File: src/rtl/alu_pkg.sv
// Shared opcode, state and width definitions for the ALU and its command controller.
package alu_pkg;

  localparam int W = 8;

  localparam logic [3:0] OP_ZERO = 4'b0000;
  localparam logic [3:0] OP_ONE  = 4'b0001;
  localparam logic [3:0] OP_A    = 4'b0010;
  localparam logic [3:0] OP_B    = 4'b0011;
  localparam logic [3:0] OP_ADD  = 4'b0100;
  localparam logic [3:0] OP_NEG  = 4'b0101;
  localparam logic [3:0] OP_AND  = 4'b0110;
  localparam logic [3:0] OP_OR   = 4'b0111;
  localparam logic [3:0] OP_EQ   = 4'b1000;
  localparam logic [3:0] OP_GT   = 4'b1001;
  localparam logic [3:0] OP_LOAD = 4'b1111;

  typedef enum logic [1:0] {
    ST_IDLE = 2'd0,
    ST_EXEC = 2'd1,
    ST_DONE = 2'd2
  } state_t;

endpackage

File: src/rtl/custom_alu.sv
// Combinational 8-bit ALU; unassigned opcodes produce zero.
module custom_alu #(
  parameter int W = 8
) (
  input  logic [3:0]   op,
  input  logic [W-1:0] a,
  input  logic [W-1:0] b,
  output logic [W-1:0] z
);
  import alu_pkg::*;

  always_comb begin
    z = '0;
    case (op)
      OP_ZERO: z = '0;
      OP_ONE:  z = W'(1);
      OP_A:    z = a;
      OP_B:    z = b;
      OP_ADD:  z = a + b;
      OP_NEG:  z = '0 - a;
      OP_AND:  z = a & b;
      OP_OR:   z = a | b;
      OP_EQ:   z = W'(a == b);
      OP_GT:   z = W'(a > b);   // unsigned compare
      default: z = '0;
    endcase
  end

endmodule

File: src/rtl/alu_controller.sv
// Command front-end for custom_alu: 4x8 register file, accept/exec/done sequencing.
// Optional ALU_CTRL_FLAGS_EN adds registered zero/negative flags on write-back.
module alu_controller #(
  parameter int NREGS = 4,
  parameter int W     = 8
) (
  input  logic         clk,
  input  logic         rst_n,
  input  logic         cmd_valid,
  output logic         cmd_ready,
  input  logic [3:0]   cmd_op,
  input  logic [1:0]   cmd_dst,
  input  logic [1:0]   cmd_srca,
  input  logic [1:0]   cmd_srcb,
  input  logic [W-1:0] cmd_imm,
  output logic         res_valid,
  input  logic         res_ready,
  output logic [W-1:0] res_data,
  output logic [1:0]   res_dst
`ifdef ALU_CTRL_FLAGS_EN
  ,
  output logic         flag_z,
  output logic         flag_n
`endif
);
  import alu_pkg::*;

  state_t state_q, state_d;

  logic [NREGS-1:0][W-1:0] regs;
  logic [3:0]   alu_op_q;
  logic [W-1:0] alu_a_q, alu_b_q, alu_z;
  logic [W-1:0] imm_q, wb;
  logic [1:0]   dst_q;
  logic         load_q;
  logic         accept;

  assign cmd_ready = (state_q == ST_IDLE);
  assign res_valid = (state_q == ST_DONE);
  assign accept    = cmd_ready && cmd_valid;
  assign wb        = load_q ? imm_q : alu_z;

  custom_alu #(.W(W)) u_alu (
    .op (alu_op_q),
    .a  (alu_a_q),
    .b  (alu_b_q),
    .z  (alu_z)
  );

  always_ff @(posedge clk or negedge rst_n) begin
    if (!rst_n) state_q <= ST_IDLE;
    else        state_q <= state_d;
  end

  always_comb begin
    state_d = state_q;
    case (state_q)
      ST_IDLE: if (cmd_valid) state_d = ST_EXEC;
      ST_EXEC: state_d = ST_DONE;
      ST_DONE: if (res_ready) state_d = ST_IDLE;
      default: state_d = ST_IDLE;
    endcase
  end

  // Operands are sampled at acceptance, so dst aliasing a source uses the old value.
  always_ff @(posedge clk or negedge rst_n) begin
    if (!rst_n) begin
      alu_op_q <= '0;
      alu_a_q  <= '0;
      alu_b_q  <= '0;
      imm_q    <= '0;
      dst_q    <= '0;
      load_q   <= 1'b0;
    end else if (accept) begin
      alu_op_q <= (cmd_op == OP_LOAD) ? OP_ZERO : cmd_op;
      alu_a_q  <= regs[cmd_srca];
      alu_b_q  <= regs[cmd_srcb];
      imm_q    <= cmd_imm;
      dst_q    <= cmd_dst;
      load_q   <= (cmd_op == OP_LOAD);
    end
  end

  always_ff @(posedge clk or negedge rst_n) begin
    if (!rst_n) begin
      regs     <= '0;
      res_data <= '0;
      res_dst  <= '0;
    end else if (state_q == ST_EXEC) begin
      regs[dst_q] <= wb;
      res_data    <= wb;
      res_dst     <= dst_q;
    end
  end

`ifdef ALU_CTRL_FLAGS_EN
  always_ff @(posedge clk or negedge rst_n) begin
    if (!rst_n) begin
      flag_z <= 1'b0;
      flag_n <= 1'b0;
    end else if (state_q == ST_EXEC) begin
      flag_z <= (wb == '0);
      flag_n <= wb[W-1];
    end
  end
`endif

endmodule

File: config.mk
export PLATFORM = asap7
export DESIGN_NAME = alu_controller
export DESIGN_NICKNAME = d
export VERILOG_FILES = /design/src/rtl/alu_pkg.sv /design/src/rtl/custom_alu.sv /design/src/rtl/alu_controller.sv
export SDC_FILE = /design/constraint.sdc
export NUM_CORES = 1
export LEC_CHECK = 0
export BUFFER_PORTS_ARGS = -buffer_cell BUFx2_ASAP7_75t_R
export CORE_UTILIZATION = 45
export CORNER = WC
export CTS_CLUSTER_DIAMETER = 25
export CTS_CLUSTER_SIZE = 8
export DETAILED_ROUTE_END_ITERATION = 8
export SKIP_LAST_GASP = 1
export SYNTH_ARGS = -nofsm -noshare
export SYNTH_HDL_FRONTEND = slang
export SYNTH_SLANG_ARGS = --single-unit
File: constraint.sdc
# times in ps, capacitances in fF
create_clock -name clk -period 648 [get_ports clk]
set_clock_uncertainty 20 [all_clocks]
set_input_delay 64.8 -clock clk [delete_from_list [all_inputs] [get_ports clk]]
set_output_delay 64.8 -clock clk [all_outputs]
set_load 1 [all_outputs]
File: asap7_excerpts/config.mk
# From asap7/config.mk (excerpt)
# A value set with ?= is a default, which the design's own settings replace.
export DONT_USE_CELLS          = *x1p*_ASAP7* *xp*_ASAP7*
export DONT_USE_CELLS          += SDF* ICG*
export IO_PLACER_H             ?= M4
export IO_PLACER_V             ?= M5
export MIN_ROUTING_LAYER       ?= M2
export MIN_CLK_ROUTING_LAYER   ?= M4
export MAX_ROUTING_LAYER       ?= M7
File: asap7_excerpts/tech.lef
# From asap7/lef/asap7_tech_1x_201209.lef (excerpt)
LAYER M2
  TYPE ROUTING ;
  DIRECTION HORIZONTAL ;
  WIDTH 0.018 ;
  PITCH 0.045 0.036 ;
END M2
LAYER M3
  TYPE ROUTING ;
  DIRECTION VERTICAL ;
  PITCH 0.036 ;
  WIDTH 0.018 ;
END M3
LAYER M4
  TYPE ROUTING ;
  DIRECTION HORIZONTAL ;
  PITCH 0.048 ;
  WIDTH 0.024 ;
END M4
LAYER M5
  TYPE ROUTING ;
  DIRECTION VERTICAL ;
  PITCH 0.048 ;
  WIDTH 0.024 ;
END M5
LAYER M6
  TYPE ROUTING ;
  DIRECTION HORIZONTAL ;
  PITCH 0.064 ;
  WIDTH 0.032 ;
END M6
LAYER M7
  TYPE ROUTING ;
  DIRECTION VERTICAL ;
  PITCH 0.064 ;
  WIDTH 0.032 ;
  TYPE ROUTING ;
  DIRECTION VERTICAL ;
END M7
# From asap7/lef/asap7sc7p5t_28_R_1x_220121a.lef (excerpt)
SITE asap7sc7p5t
  CLASS CORE ;
  SIZE 0.054 BY 0.270 ;
END asap7sc7p5t
File: asap7_excerpts/setRC.tcl
# From asap7/setRC.tcl (excerpt)
# kohm/um and fF/um, for estimates until the routed wires are extracted.
set_layer_rc -layer M2 -resistance 4.62311E-02 -capacitance 1.84542E-01
set_layer_rc -layer M3 -resistance 3.63251E-02 -capacitance 1.53955E-01
set_layer_rc -layer M4 -resistance 2.03083E-02 -capacitance 1.89434E-01
set_layer_rc -layer M5 -resistance 1.93005E-02 -capacitance 1.71593E-01
set_layer_rc -layer M6 -resistance 1.18619E-02 -capacitance 1.76146E-01
set_layer_rc -layer M7 -resistance 1.25311E-02 -capacitance 1.47030E-01
set_wire_rc -signal -resistance 3.23151E-02 -capacitance 1.73323E-01
set_wire_rc -clock -resistance 5.13971E-02 -capacitance 1.44549E-01
File: asap7_excerpts/cells.lib
/* Excerpt of the cell library that the flow read, with its values unchanged. Cells: for some kinds
   of gate, the type with the most total area after synthesis of run 1. It also covers part of the
   worst setup path after synthesis of run 1. Some of that path's arcs have their delay table, in
   full. Of an arc's conditions, only those that set its delay on the path are kept. All files have
   the units and conditions of the first. Everything else is left out. */
/* asap7/lib/NLDM/asap7sc7p5t_AO_RVT_SS_nldm_211120.lib.gz */
library (asap7sc7p5t_AO_RVT_SS_nldm_211120) {
  delay_model : table_lookup;
  capacitive_load_unit (1,ff);
  leakage_power_unit : "1pW";
  time_unit : "1ps";
  voltage_unit : "1V";
  input_threshold_pct_fall : 50;
  input_threshold_pct_rise : 50;
  nom_temperature : 100;
  nom_voltage : 0.63;
  output_threshold_pct_fall : 50;
  output_threshold_pct_rise : 50;
  slew_lower_threshold_pct_fall : 10;
  slew_lower_threshold_pct_rise : 10;
  slew_upper_threshold_pct_fall : 90;
  slew_upper_threshold_pct_rise : 90;
  operating_conditions (PVT_0P63V_100C) {
    process : 1;
    temperature : 100;
    voltage : 0.63;
  }
  lu_table_template (delay_template_7x7_x1) {
    variable_1 : input_net_transition;
    variable_2 : total_output_net_capacitance;
  }
  cell (AO21x1_ASAP7_75t_R) {
    area : 0.08748;
    leakage_power () {
      value : 1595.57;
    }
    pin (Y) {
      direction : output;
      function : "(A1 * A2) + (B)";
    }
    pin (A1) {
      direction : input;
      capacitance : 0.514506;
    }
    pin (A2) {
      direction : input;
      capacitance : 0.528252;
    }
    pin (B) {
      direction : input;
      capacitance : 0.529141;
    }
  }
  cell (AO221x1_ASAP7_75t_R) {
    area : 0.1458;
    pin (Y) {
      direction : output;
      function : "(A1 * A2) + (B1 * B2) + (C)";
      timing () {
        related_pin : "B1";
        timing_sense : positive_unate;
        timing_type : combinational;
        when : "(A1 * !A2 * B2 * !C)";
        cell_rise (delay_template_7x7_x1) {
          index_1 ("5, 10, 20, 40, 80, 160, 320");
          index_2 ("0.72, 1.44, 2.88, 5.76, 11.52, 23.04, 46.08");
          values ( \
            "33.4966, 39.3835, 49.607, 68.567, 105.56, 179.208, 326.354", \
            "34.9417, 40.8222, 51.0602, 70.0077, 107.004, 180.652, 327.806", \
            "38.0224, 43.8871, 54.1213, 73.0739, 110.088, 183.752, 330.9", \
            "44.6973, 50.5483, 60.7578, 79.7477, 116.784, 190.467, 337.623", \
            "55.2437, 61.3015, 71.7466, 90.8388, 127.879, 201.571, 348.74", \
            "70.1138, 76.4689, 87.1434, 106.558, 143.99, 217.611, 364.739", \
            "91.037, 98.1505, 109.498, 128.928, 166.242, 240.337, 387.964" \
          );
        }
      }
    }
    pin (A1) {
      direction : input;
      capacitance : 0.437155;
    }
    pin (A2) {
      direction : input;
      capacitance : 0.404668;
    }
    pin (B1) {
      direction : input;
      capacitance : 0.483656;
    }
    pin (B2) {
      direction : input;
      capacitance : 0.451061;
    }
    pin (C) {
      direction : input;
      capacitance : 0.447895;
    }
  }
}
/* asap7/lib/NLDM/asap7sc7p5t_OA_RVT_SS_nldm_211120.lib.gz */
library (asap7sc7p5t_OA_RVT_SS_nldm_211120) {
  cell (OA211x2_ASAP7_75t_R) {
    area : 0.11664;
    leakage_power () {
      value : 2244.72;
    }
    pin (Y) {
      direction : output;
      function : "(A1 * B * C) + (A2 * B * C)";
    }
    pin (A1) {
      direction : input;
      capacitance : 0.452518;
    }
    pin (A2) {
      direction : input;
      capacitance : 0.481403;
    }
    pin (B) {
      direction : input;
      capacitance : 0.364942;
    }
    pin (C) {
      direction : input;
      capacitance : 0.375156;
    }
  }
}
/* asap7/lib/NLDM/asap7sc7p5t_SEQ_RVT_SS_nldm_220123.lib */
library (asap7sc7p5t_SEQ_RVT_SS_nldm_220123) {
  cell (DFFASRHQNx1_ASAP7_75t_R) {
    area : 0.37908;
    leakage_power () {
      value : 4004.39;
    }
    pin (QN) {
      direction : output;
      function : "IQN";
    }
    pin (CLK) {
      direction : input;
      capacitance : 0.433982;
    }
    pin (D) {
      direction : input;
      capacitance : 0.527811;
    }
    pin (RESETN) {
      direction : input;
      capacitance : 0.704025;
    }
    pin (SETN) {
      direction : input;
      capacitance : 1.02641;
    }
    ff (IQN,IQNN) {
      clear : "!SETN";
      clocked_on : "CLK";
      next_state : "!D";
      preset : "!RESETN";
    }
  }
}
/* asap7/lib/NLDM/asap7sc7p5t_SIMPLE_RVT_SS_nldm_211120.lib.gz */
library (asap7sc7p5t_SIMPLE_RVT_SS_nldm_211120) {
  lu_table_template (delay_template_7x7_x1) {
    variable_1 : input_net_transition;
    variable_2 : total_output_net_capacitance;
  }
  cell (AND2x2_ASAP7_75t_R) {
    area : 0.08748;
    leakage_power () {
      value : 2258.46;
    }
    pin (Y) {
      direction : output;
      function : "(A * B)";
    }
    pin (A) {
      direction : input;
      capacitance : 0.447496;
    }
    pin (B) {
      direction : input;
      capacitance : 0.490388;
    }
  }
  cell (FAx1_ASAP7_75t_R) {
    area : 0.20412;
    pin (CON) {
      direction : output;
      function : "(!A * !B) + (!A * !CI) + (!B * !CI)";
      timing () {
        related_pin : "CI";
        timing_sense : negative_unate;
        timing_type : combinational;
        when : "(!A * B)";
        cell_rise (delay_template_7x7_x1) {
          index_1 ("5, 10, 20, 40, 80, 160, 320");
          index_2 ("0.72, 1.44, 2.88, 5.76, 11.52, 23.04, 46.08");
          values ( \
            "27.9516, 37.3704, 55.892, 92.704, 166.124, 312.832, 606.115", \
            "29.31, 38.8267, 57.3897, 94.336, 167.778, 314.371, 607.774", \
            "32.0129, 41.5366, 60.1928, 97.097, 170.549, 317.345, 610.632", \
            "38.159, 47.5405, 66.3862, 103.154, 176.615, 323.43, 616.578", \
            "48.9991, 60.1423, 78.7871, 115.905, 189.378, 335.944, 628.896", \
            "62.8874, 77.562, 102.234, 142.413, 215.432, 362.049, 653.64", \
            "81.2644, 100.136, 133.055, 185.991, 268.186, 413.807, 706.208" \
          );
        }
      }
    }
    pin (SN) {
      direction : output;
      function : "(A * B * !CI) + (A * !B * CI) + (!A * B * CI) + (!A * !B * !CI)";
    }
    pin (A) {
      direction : input;
      capacitance : 1.68142;
    }
    pin (B) {
      direction : input;
      capacitance : 1.83977;
    }
    pin (CI) {
      direction : input;
      capacitance : 1.3961;
    }
  }
}
Use of the excerpt's cells after synthesis of run 1
{"cell": "DFFASRHQNx1", "count": 75, "total_area_um2": 28.431}
{"cell": "OA211x2", "count": 42, "total_area_um2": 4.899}
{"cell": "AND2x2", "count": 53, "total_area_um2": 4.636}
{"cell": "AO21x1", "count": 53, "total_area_um2": 4.636}
{"cell": "AO221x1", "count": 4, "total_area_um2": 0.583}
{"cell": "FAx1", "count": 1, "total_area_um2": 0.204}
{"cell": "other types (36)", "count": 323, "total_area_um2": 30.545}
{"cell": "total", "count": 551, "total_area_um2": 73.935}

Cell delays on the worst setup path before layout of run 1
Ideal clock, no wire load.
{"block": "synth_launch", "path_type": "register -> register", "launch_clock_arrival_ps": 0.0}
{"cell": "DFFASRHQNx1", "pins": "CLK to QN", "edges": "rise to rise", "in_slew_ps": 0.0, "output_load_fF": 3.10, "arc_delay_ps": 96.9, "out_arrival_ps": 96.9}
{"cell": "BUFx2", "pins": "A to Y", "edges": "rise to rise", "in_slew_ps": 65.2, "output_load_fF": 6.35, "arc_delay_ps": 60.2, "out_arrival_ps": 157.1}
{"cell": "NOR2x1", "pins": "B to Y", "edges": "rise to fall", "in_slew_ps": 51.2, "output_load_fF": 1.85, "arc_delay_ps": 31.0, "out_arrival_ps": 188.1}
{"cell": "FAx1", "pins": "CI to CON", "edges": "fall to rise", "in_slew_ps": 33.4, "output_load_fF": 1.43, "arc_delay_ps": 45.4, "out_arrival_ps": 233.5}
{"cell": "AO21x1", "pins": "B to Y", "edges": "rise to rise", "in_slew_ps": 73.7, "output_load_fF": 0.85, "arc_delay_ps": 38.3, "out_arrival_ps": 271.8}
{"cell": "AO221x1", "pins": "B1 to Y", "edges": "rise to rise", "in_slew_ps": 19.9, "output_load_fF": 1.27, "arc_delay_ps": 42.5, "out_arrival_ps": 314.3}
{"cell": "AND4x1", "pins": "B to Y", "edges": "rise to rise", "in_slew_ps": 28.8, "output_load_fF": 0.91, "arc_delay_ps": 48.4, "out_arrival_ps": 362.7}
{"cell": "NOR2x1", "pins": "A to Y", "edges": "rise to fall", "in_slew_ps": 26.1, "output_load_fF": 0.90, "arc_delay_ps": 20.3, "out_arrival_ps": 383.0}
{"cell": "AOI22x1", "pins": "B1 to Y", "edges": "fall to rise", "in_slew_ps": 20.7, "output_load_fF": 2.59, "arc_delay_ps": 34.3, "out_arrival_ps": 417.2}
{"cell": "AO21x1", "pins": "A2 to Y", "edges": "rise to rise", "in_slew_ps": 56.6, "output_load_fF": 0.53, "arc_delay_ps": 36.5, "out_arrival_ps": 453.7}
{"block": "synth_capture", "arrival_time_ps": 453.7, "required_ps": 593.1, "setup_slack_ps": 139.4}

==> results by group, run 1 <==
Clocking
  – Post-CTS Setup Inserts: 0
  – Worst skew pair latency: 94 ps
  – Total CTS buffers: 9
  – Root buf cell: BUFx4
  – Clk buf depth: 2
  – Sink Count: 75
  – Cts hold-fix bufs: 19
  – CTS tree: built
  – Clk slew on worst S/H paths: 36 ps
  – # H-tree levels: 3
  – Post-CTS resize count: 0

Layout
  – P&R area growth vs syn: 13.0%
  – Share of cells above drive strength 1: 0.367
  – # fillers: 870
  – Nets: 689
  – Antenna diodes: 0
  – Most frequent cells in the layout: DFFASRHQNx1, TIEHIx1, BUFx2

Critical path
  – Crit-path max cell delay: 144 ps
  – Slowest cell on the critical path: DFFASRHQNx1
  – Flop2flop setup slack: 83 ps
  – Crit path required time: 693 ps
  – Critical path type: reg -> reg
  – Buf+Inv Stages, Crit Path: 1
  – Startpoint type of the worst setup path: register
  – CP Max Fanout: 7
  – CP Cell Sequence: INVx1, FAx1, AO21x1, AO22x1, XNOR2x2, NAND2x1, AOI22x1, OA21x2
  – Crit path DAT: 609 ps
  – Worst path top cell family by delay: compound AO/OA/AOI/OAI gates
  – Crit end category: register

Power and ir drop
  – Pleak: 731 nW
  – PwrDens: 9020 nW/um2
  – VDD IR max: 0.00200 V

Yosys
  – Ys Warns: 1
  – Syn Area/Cell: 0.134 um2
  – Synthesis-stage register bit count: 75
  – Mapped Cells: 551
  – Sequential share of the synthesized area: 0.385
  – Asr flop ratio synth: 1.00
  – Syn Std Cell Area: 73.9 um2
  – Yosys cell types: 42
  – Synth Flop Type: DFFASRHQNx1

STA
  – Min Tclk post-route: 565 ps
  – Fmax: 1770 MHz
  – Setup_tns: 0 ps
  – Unrepaired setup endpoints after global routing: no
  – Worst slew margin relative to its limit: 0.258
  – Final hold vios: 0
  – Final worst-path cycle share: 0.871
  – Final setup viols: 0
  – Hold_ws: 8.08 ps
  – Worst Tran Pin Value: 238 ps
  – Final slew viol count: 0

Run status
  – Outcome: completed

Routing
  – Post-route ant nets: 0
  – Drt first pass iters: 4
  – Total Wirelength: 1.74 mm
  – DRC: 0
  – Routed len/inst: 2.28 um
  – Vias per cell: 7.28
  – Total number of vias: 5561
  – Initial DRC count: 151

Floorplanning
  – I/O pin cnt: 34
  – Die X: 14.8 um
  – Core Footprint: 162 um2
  – DIE AREA: 220 um2
  – Initial Utilization: 0.457
  – Chip height: 14.8 um
  – Row cnt: 47

Placed design
  – PortBufs: 33
  – GP Congestion: 0.590
  – DP Wirelength: 1.20 mm

GRT
  – Global-route wire length before repair: 2.69 mm
  – Pin count of the biggest net entering global routing: 45
  – Global route overflow: 0
  – Vias in the first global route: 5090
  – Global Route Usage Sum: 0.0997

Job
  – Max-cap violation count: 0

Min path
  – Hold Crit Class: in -> reg
==> sequential cells by signal, summed over array words and instances (netlist names) <==
name	flops
alu_op_q	4
alu_b_q	8
regs	32
state_q	2
imm_q	8
dst_q	2
load_q	1
alu_a_q	8
res_data	8
res_dst	2
==> power breakdown <==
part           switching, mW  internal, mW  total (mW)
registers             0.0722         0.183       0.256
logic                  0.199         0.224       0.424
clock network         0.0381        0.0353      0.0734
==> worst min-delay path: stages <==
cell and delay [ps]:
BUFx2 20, BUFx2 24, INVx1 9, AO21x1 30
==> cell usage after synthesis, types with 2 or more instances <==
cell type,instances,area share
AOI21x1,30,0.047
AND4x1,7,0.0097
AND5x1,7,0.011
AOI211x1,6,0.014
OA211x2,42,0.066
XOR2x2,3,0.0065
NOR2x1,32,0.038
INVx1,59,0.035
BUFx3,11,0.013
AND2x2,53,0.063
AO221x1,4,0.0079
DFFASRHQNx1,75,0.38
BUFx6f,2,0.0039
XNOR2x2,16,0.035
AO22x1,7,0.012
MAJx2,5,0.0089
AOI22x1,3,0.0059
OR2x2,7,0.0083
BUFx4f,2,0.0032
OR4x1,8,0.011
OR3x1,10,0.012
AND3x1,10,0.012
AO21x1,53,0.063
OA21x2,17,0.023
AO21x2,8,0.011
BUFx2,27,0.027
NAND2x1,32,0.038
==> cells by family after synthesis <==
| family | Yosys count | synth area share |
|---|---|---|
| other cells | 1 | 0.000592 |
| fa+ha+maj | 6 | 0.0116 |
| xor+xnor | 19 | 0.0412 |
| compound gates | 177 | 0.266 |
| simple gates | 171 | 0.214 |
| buf+inv | 102 | 0.0824 |
| flops | 75 | 0.385 |
==> path summary, 6_finish.rpt <==
kind | startpoint | endpoint | depth (start not counted)
max in group asynchronous | rst_n | regs[2] | 3
hold / removal | res_ready | state_q[1] | 4
setup reg to reg | alu_b_q[1] | regs[28] | 8
min in group asynchronous | rst_n | regs[8] | 3
hold reg to reg | res_dst[0] | res_dst[0] | 1
setup / recovery | alu_b_q[1] | regs[28] | 8
==> layer usage <==
layer	wire (um)	share of wire	track usage
M2	660	0.38	0.229
M3	876	0.50	0.205
M4	153	0.088	0.0241
M5	49	0.028	0.0287
M6	0	0	0
M7	0	0	0
==> layout make-up <==
class | count | area [um2] | area share
clock inverter | 3 | 0.233 | 0.00279
timing repair buffer | 72 | 5.31 | 0.0635
multi-input combinational | 373 | 39.4 | 0.471
clock buffer | 12 | 1.50 | 0.0180
inverter | 60 | 2.65 | 0.0318
sequential | 75 | 28.4 | 0.340
tap | 94 | 2.74 | 0.0328
tie | 75 | 3.28 | 0.0393
==> metrics by stage <==
stage | utilization | worst slack [ps] | instance area [um2] | total power, mW | std cells
floorplan | - | 139 | 77.2 | 0.626 | 625
global placement | 0.493 | 100 | 79.7 | 0.675 | 721
detailed placement | 0.493 | 99.0 | 79.7 | 0.677 | 721
CTS | 0.512 | 91.7 | 82.9 | 0.753 | 755
global route | 0.516 | 74.1 | 83.5 | 0.783 | 764
finish | 0.516 | 83.3 | 83.5 | 0.753 | 764
Power figures use the tool's default switching activity.
==> run 2: changes to the inputs <==
--- a/config.mk
+++ b/config.mk
@@ -5,6 +5,7 @@
 export SDC_FILE = /design/constraint.sdc
 export NUM_CORES = 1
 export LEC_CHECK = 0
+export ABC_AREA = 1
 export BUFFER_PORTS_ARGS = -buffer_cell BUFx2_ASAP7_75t_R
 export CORE_UTILIZATION = 45
 export CORNER = WC
==> constraint.sdc (replaced) <==
# times in ps, capacitances in fF
create_clock -name clk -period 630 [get_ports clk]
set_clock_uncertainty 20 [all_clocks]
set_input_delay 63 -clock clk [delete_from_list [all_inputs] [get_ports clk]]
set_output_delay 63 -clock clk [all_outputs]
set_load 1 [all_outputs]
==> results by group, run 2 <==
Clocking
  – Clk buf depth: 2 (unchanged)
  – Post-CTS Setup Inserts: 0 (unchanged)
  – # H-tree levels: 3 (unchanged)
  – Clk slew on worst S/H paths: 36 ps (about the same)
  – Post-CTS resize count: 0 (unchanged)
  – Sink Count: 75 (unchanged)
  – Root buf cell: BUFx4 (unchanged)
  – CTS tree: built (unchanged)
  – Worst skew pair latency: 95 ps (was 94 ps)
  – Total CTS buffers: 9 (unchanged)

Yosys
  – Post-synthesis compound-gate area fraction: 0.288 (was 0.266)
  – Synth Flop Type: DFFASRHQNx1 (unchanged)
  – XOR/XNOR Fraction of Synth Area: 0.0320 (was 0.0412)
  – Mapped Cells: 582 (was 551)
  – Yosys cell types: 33 (was 42)
  – Yosys top cell area share: 0.376 (was 0.385)
  – Syn Std Cell Area: 75.6 um2 (was 73.9 um2)
  – Most numerous cell in the Yosys netlist: OA21x2 (was DFFASRHQNx1)
  – Synth top area cells: DFFASRHQNx1, OA21x2, NOR2x1 (was DFFASRHQNx1, OA211x2, AND2x2)
  – Ys Warns: 1 (unchanged)
  – Simple-Gate Fraction of Synth Area: 0.204 (was 0.214)
  – Asr flop ratio synth: 1.00 (unchanged)
  – Largest family of logic cells by synthesized area: compound AO/OA/AOI/OAI gates (unchanged)
  – Syn Area/Cell: 0.130 um2 (was 0.134 um2)
  – Sequential share of the synthesized area: 0.376 (was 0.385)
  – Synthesis-stage register bit count: 75 (unchanged)
  – Fraction of the mapped netlist area in adder cells: 0.00965 (was 0.0116)
  – Synth area leader: DFFASRHQNx1 (unchanged)
  – Synth top cells by count: OA21x2, INVx1, NOR2x1 (was DFFASRHQNx1, INVx1, AND2x2, AO21x1, OA211x2)

Critical path
  – Crit end category: register (unchanged)
  – RR Startpoint: load_q (was alu_b_q[1])
  – Startpoint type of the worst setup path: register (unchanged)
  – Crit path DAT: 534 ps (was 609 ps)
  – Flop2flop setup slack: 136 ps (was 83 ps)
  – CP Max Fanout: 11 (was 7)
  – Beginning of the critical path: load_q (was alu_b_q[1])
  – Crit path required time: 671 ps (was 693 ps)
  – Critical path type: reg -> reg (unchanged)

Power and ir drop
  – Pleak: 761 nW (was 731 nW)
  – PwrDens: 8900 nW/um2 (was 9020 nW/um2)
  – Total power: 0.764 mW (was 0.753 mW)
  – VDD IR max: 0.00179 V (was 0.00200 V)

STA
  – Final worst-path cycle share: 0.783 (was 0.871)
  – Fmax: 2030 MHz (was 1770 MHz)
  – Final slew viol count: 0 (unchanged)
  – Final setup viols: 0 (unchanged)
  – Unrepaired setup endpoints after global routing: no (unchanged)
  – Final hold vios: 0 (unchanged)
  – Final worst slack: 136 ps (was 83.3 ps)
  – Worst slew margin relative to its limit: 0.251 (was 0.258)
  – Min Tclk post-route: 494 ps (was 565 ps)
  – Worst Tran Pin Value: 240 ps (was 238 ps)
  – Setup_tns: 0 ps (unchanged)

Layout
  – Commonest non-fill, non-tap cell in the layout: OA21x2
  – # fillers: 905 (was 870)
  – Share of cells above drive strength 1: 0.318 (was 0.367)
  – Largest Register: regs (unchanged)
  – Most frequent cells in the layout: OA21x2, INVx1, NOR2x1 (was DFFASRHQNx1, TIEHIx1, BUFx2)
  – Antenna diodes: 0 (unchanged)
  – Nets: 732 (was 689)
  – P&R area growth vs syn: 13.7% (was 13.0%)
  – Max reg flops: 32 (unchanged)

Routing
  – Initial DRC count: 123 (was 151)
  – Total Wirelength: 1.54 mm (was 1.74 mm)
  – Vias per cell: 6.66 (was 7.28)
  – Drt first pass iters: 3 (was 4)
  – Total number of vias: 5382 (was 5561)
  – DRC: 0 (unchanged)
  – Routed len/inst: 1.91 um (was 2.28 um)
  – Post-route ant nets: 0 (unchanged)

Placed design
  – Placement Setup Slack: 140 ps (was 99.0 ps)
  – GP Congestion: 0.537 (was 0.590)
  – DP Wirelength: 1.16 mm (was 1.20 mm)
  – PortBufs: 33 (unchanged)

Floorplanning
  – I/O pin cnt: 34 (unchanged)
  – DIE AREA: 224 um2 (was 220 um2)
  – Core Footprint: 164 um2 (was 162 um2)
  – Initial Utilization: 0.461 (was 0.457)
  – Chip height: 15.0 um (was 14.8 um)
  – Die X: 15.0 um (was 14.8 um)
  – Row cnt: 47 (unchanged)

Min path
  – Hold Crit Class: in -> async (was in -> reg)

Job
  – Max-cap violation count: 0 (unchanged)

GRT
  – Global Route Usage Sum: 0.0864 (was 0.0997)
  – Pin count of the biggest net entering global routing: 50 (was 45)
  – Global-route wire length before repair: 2.46 mm (was 2.69 mm)
  – Vias in the first global route: 4972 (was 5090)
  – Global route overflow: 0 (unchanged)

Run status
  – Outcome: completed (unchanged)
run 2: cell count changes in the layout (fill, tap and decap cells not counted), moves of 20 or more:
cell / change
OA21x2: +68
NOR2x1: +47
OA211x2: -42
AND2x2: -38
OAI21x1: +23
INVx1: +22
AOI21x1: +20
run 2: stage by stage:
stage           util  cell area, um2  hold WS, ps  cells
2_1_floorplan      -            78.8         14.8    656
3_3_place_gp   0.500            81.9         79.3    761
3_5_place_dp   0.500            81.9         79.9    761
4_1_cts        0.523            85.7        0.169    805
5_1_grt        0.524            85.9         4.14    808
6_report       0.524            85.9         4.50    808
run 2: critical path, stage by stage (launching register included):
cell and delay [ps]:
DFFASRHQNx1 146, INVx1 116, AOI221x1 61, NAND3x1 43
OAI21x1 44, AOI21x1 27
run 2: cell families after synthesis:
logic type,Yosys count
compound gates,205
xor+xnor,15
fa+ha+maj,5
buf+inv,120
flops,75
other cells,1
simple gates,161
run 2: layer usage:
metal | global-route usage | wire (um) | vias to the layer above
M7 | 0 | 0 | -
M6 | 0 | 0 | 0
M5 | 0.0253 | 39 | 0
M4 | 0.0217 | 117 | 43
M3 | 0.175 | 766 | 273
M2 | 0.200 | 619 | 3010
M1 | - | - | 2056
run 2: worst paths after layout:
kind,depth (start not counted),end
min in group clk,4,imm_q[0]
worst min-delay path,2,res_data[5]
worst max-delay path,5,regs[27]
worst max register to register,5,regs[27]
max in group asynchronous,3,alu_a_q[5]
worst min register to register,3,res_data[5]
run 2: what timing repair did:
| item | in CTS | in global routing |
|---|---|---|
| hold buffers | 28 | 3 |
| endpoints found under the setup margin | 0 | 0 |
| endpoints found under the hold margin | 63 | 3 |
run 2: where the power goes:
part           total (mW)  internal (mW)  leakage, nW  switching (mW)
combinational       0.450          0.188          549           0.261
clock              0.0730         0.0325         29.1          0.0405
sequential          0.241          0.194          182          0.0473
run 2: final cells by class:
| cell class | instances | area [um2] | share of cell area |
|---|---|---|---|
| Clock buffer | 11 | 1.30 | 0.0151 |
| Clock inverter | 5 | 0.423 | 0.00492 |
| Inverter | 88 | 3.97 | 0.0462 |
| Multi-Input combinational cell | 386 | 40.3 | 0.470 |
| Sequential cell | 75 | 28.4 | 0.331 |
| Tap cell | 94 | 2.74 | 0.0319 |
| Tie cell | 75 | 3.28 | 0.0382 |
| Timing Repair Buffer | 74 | 5.42 | 0.0631 |
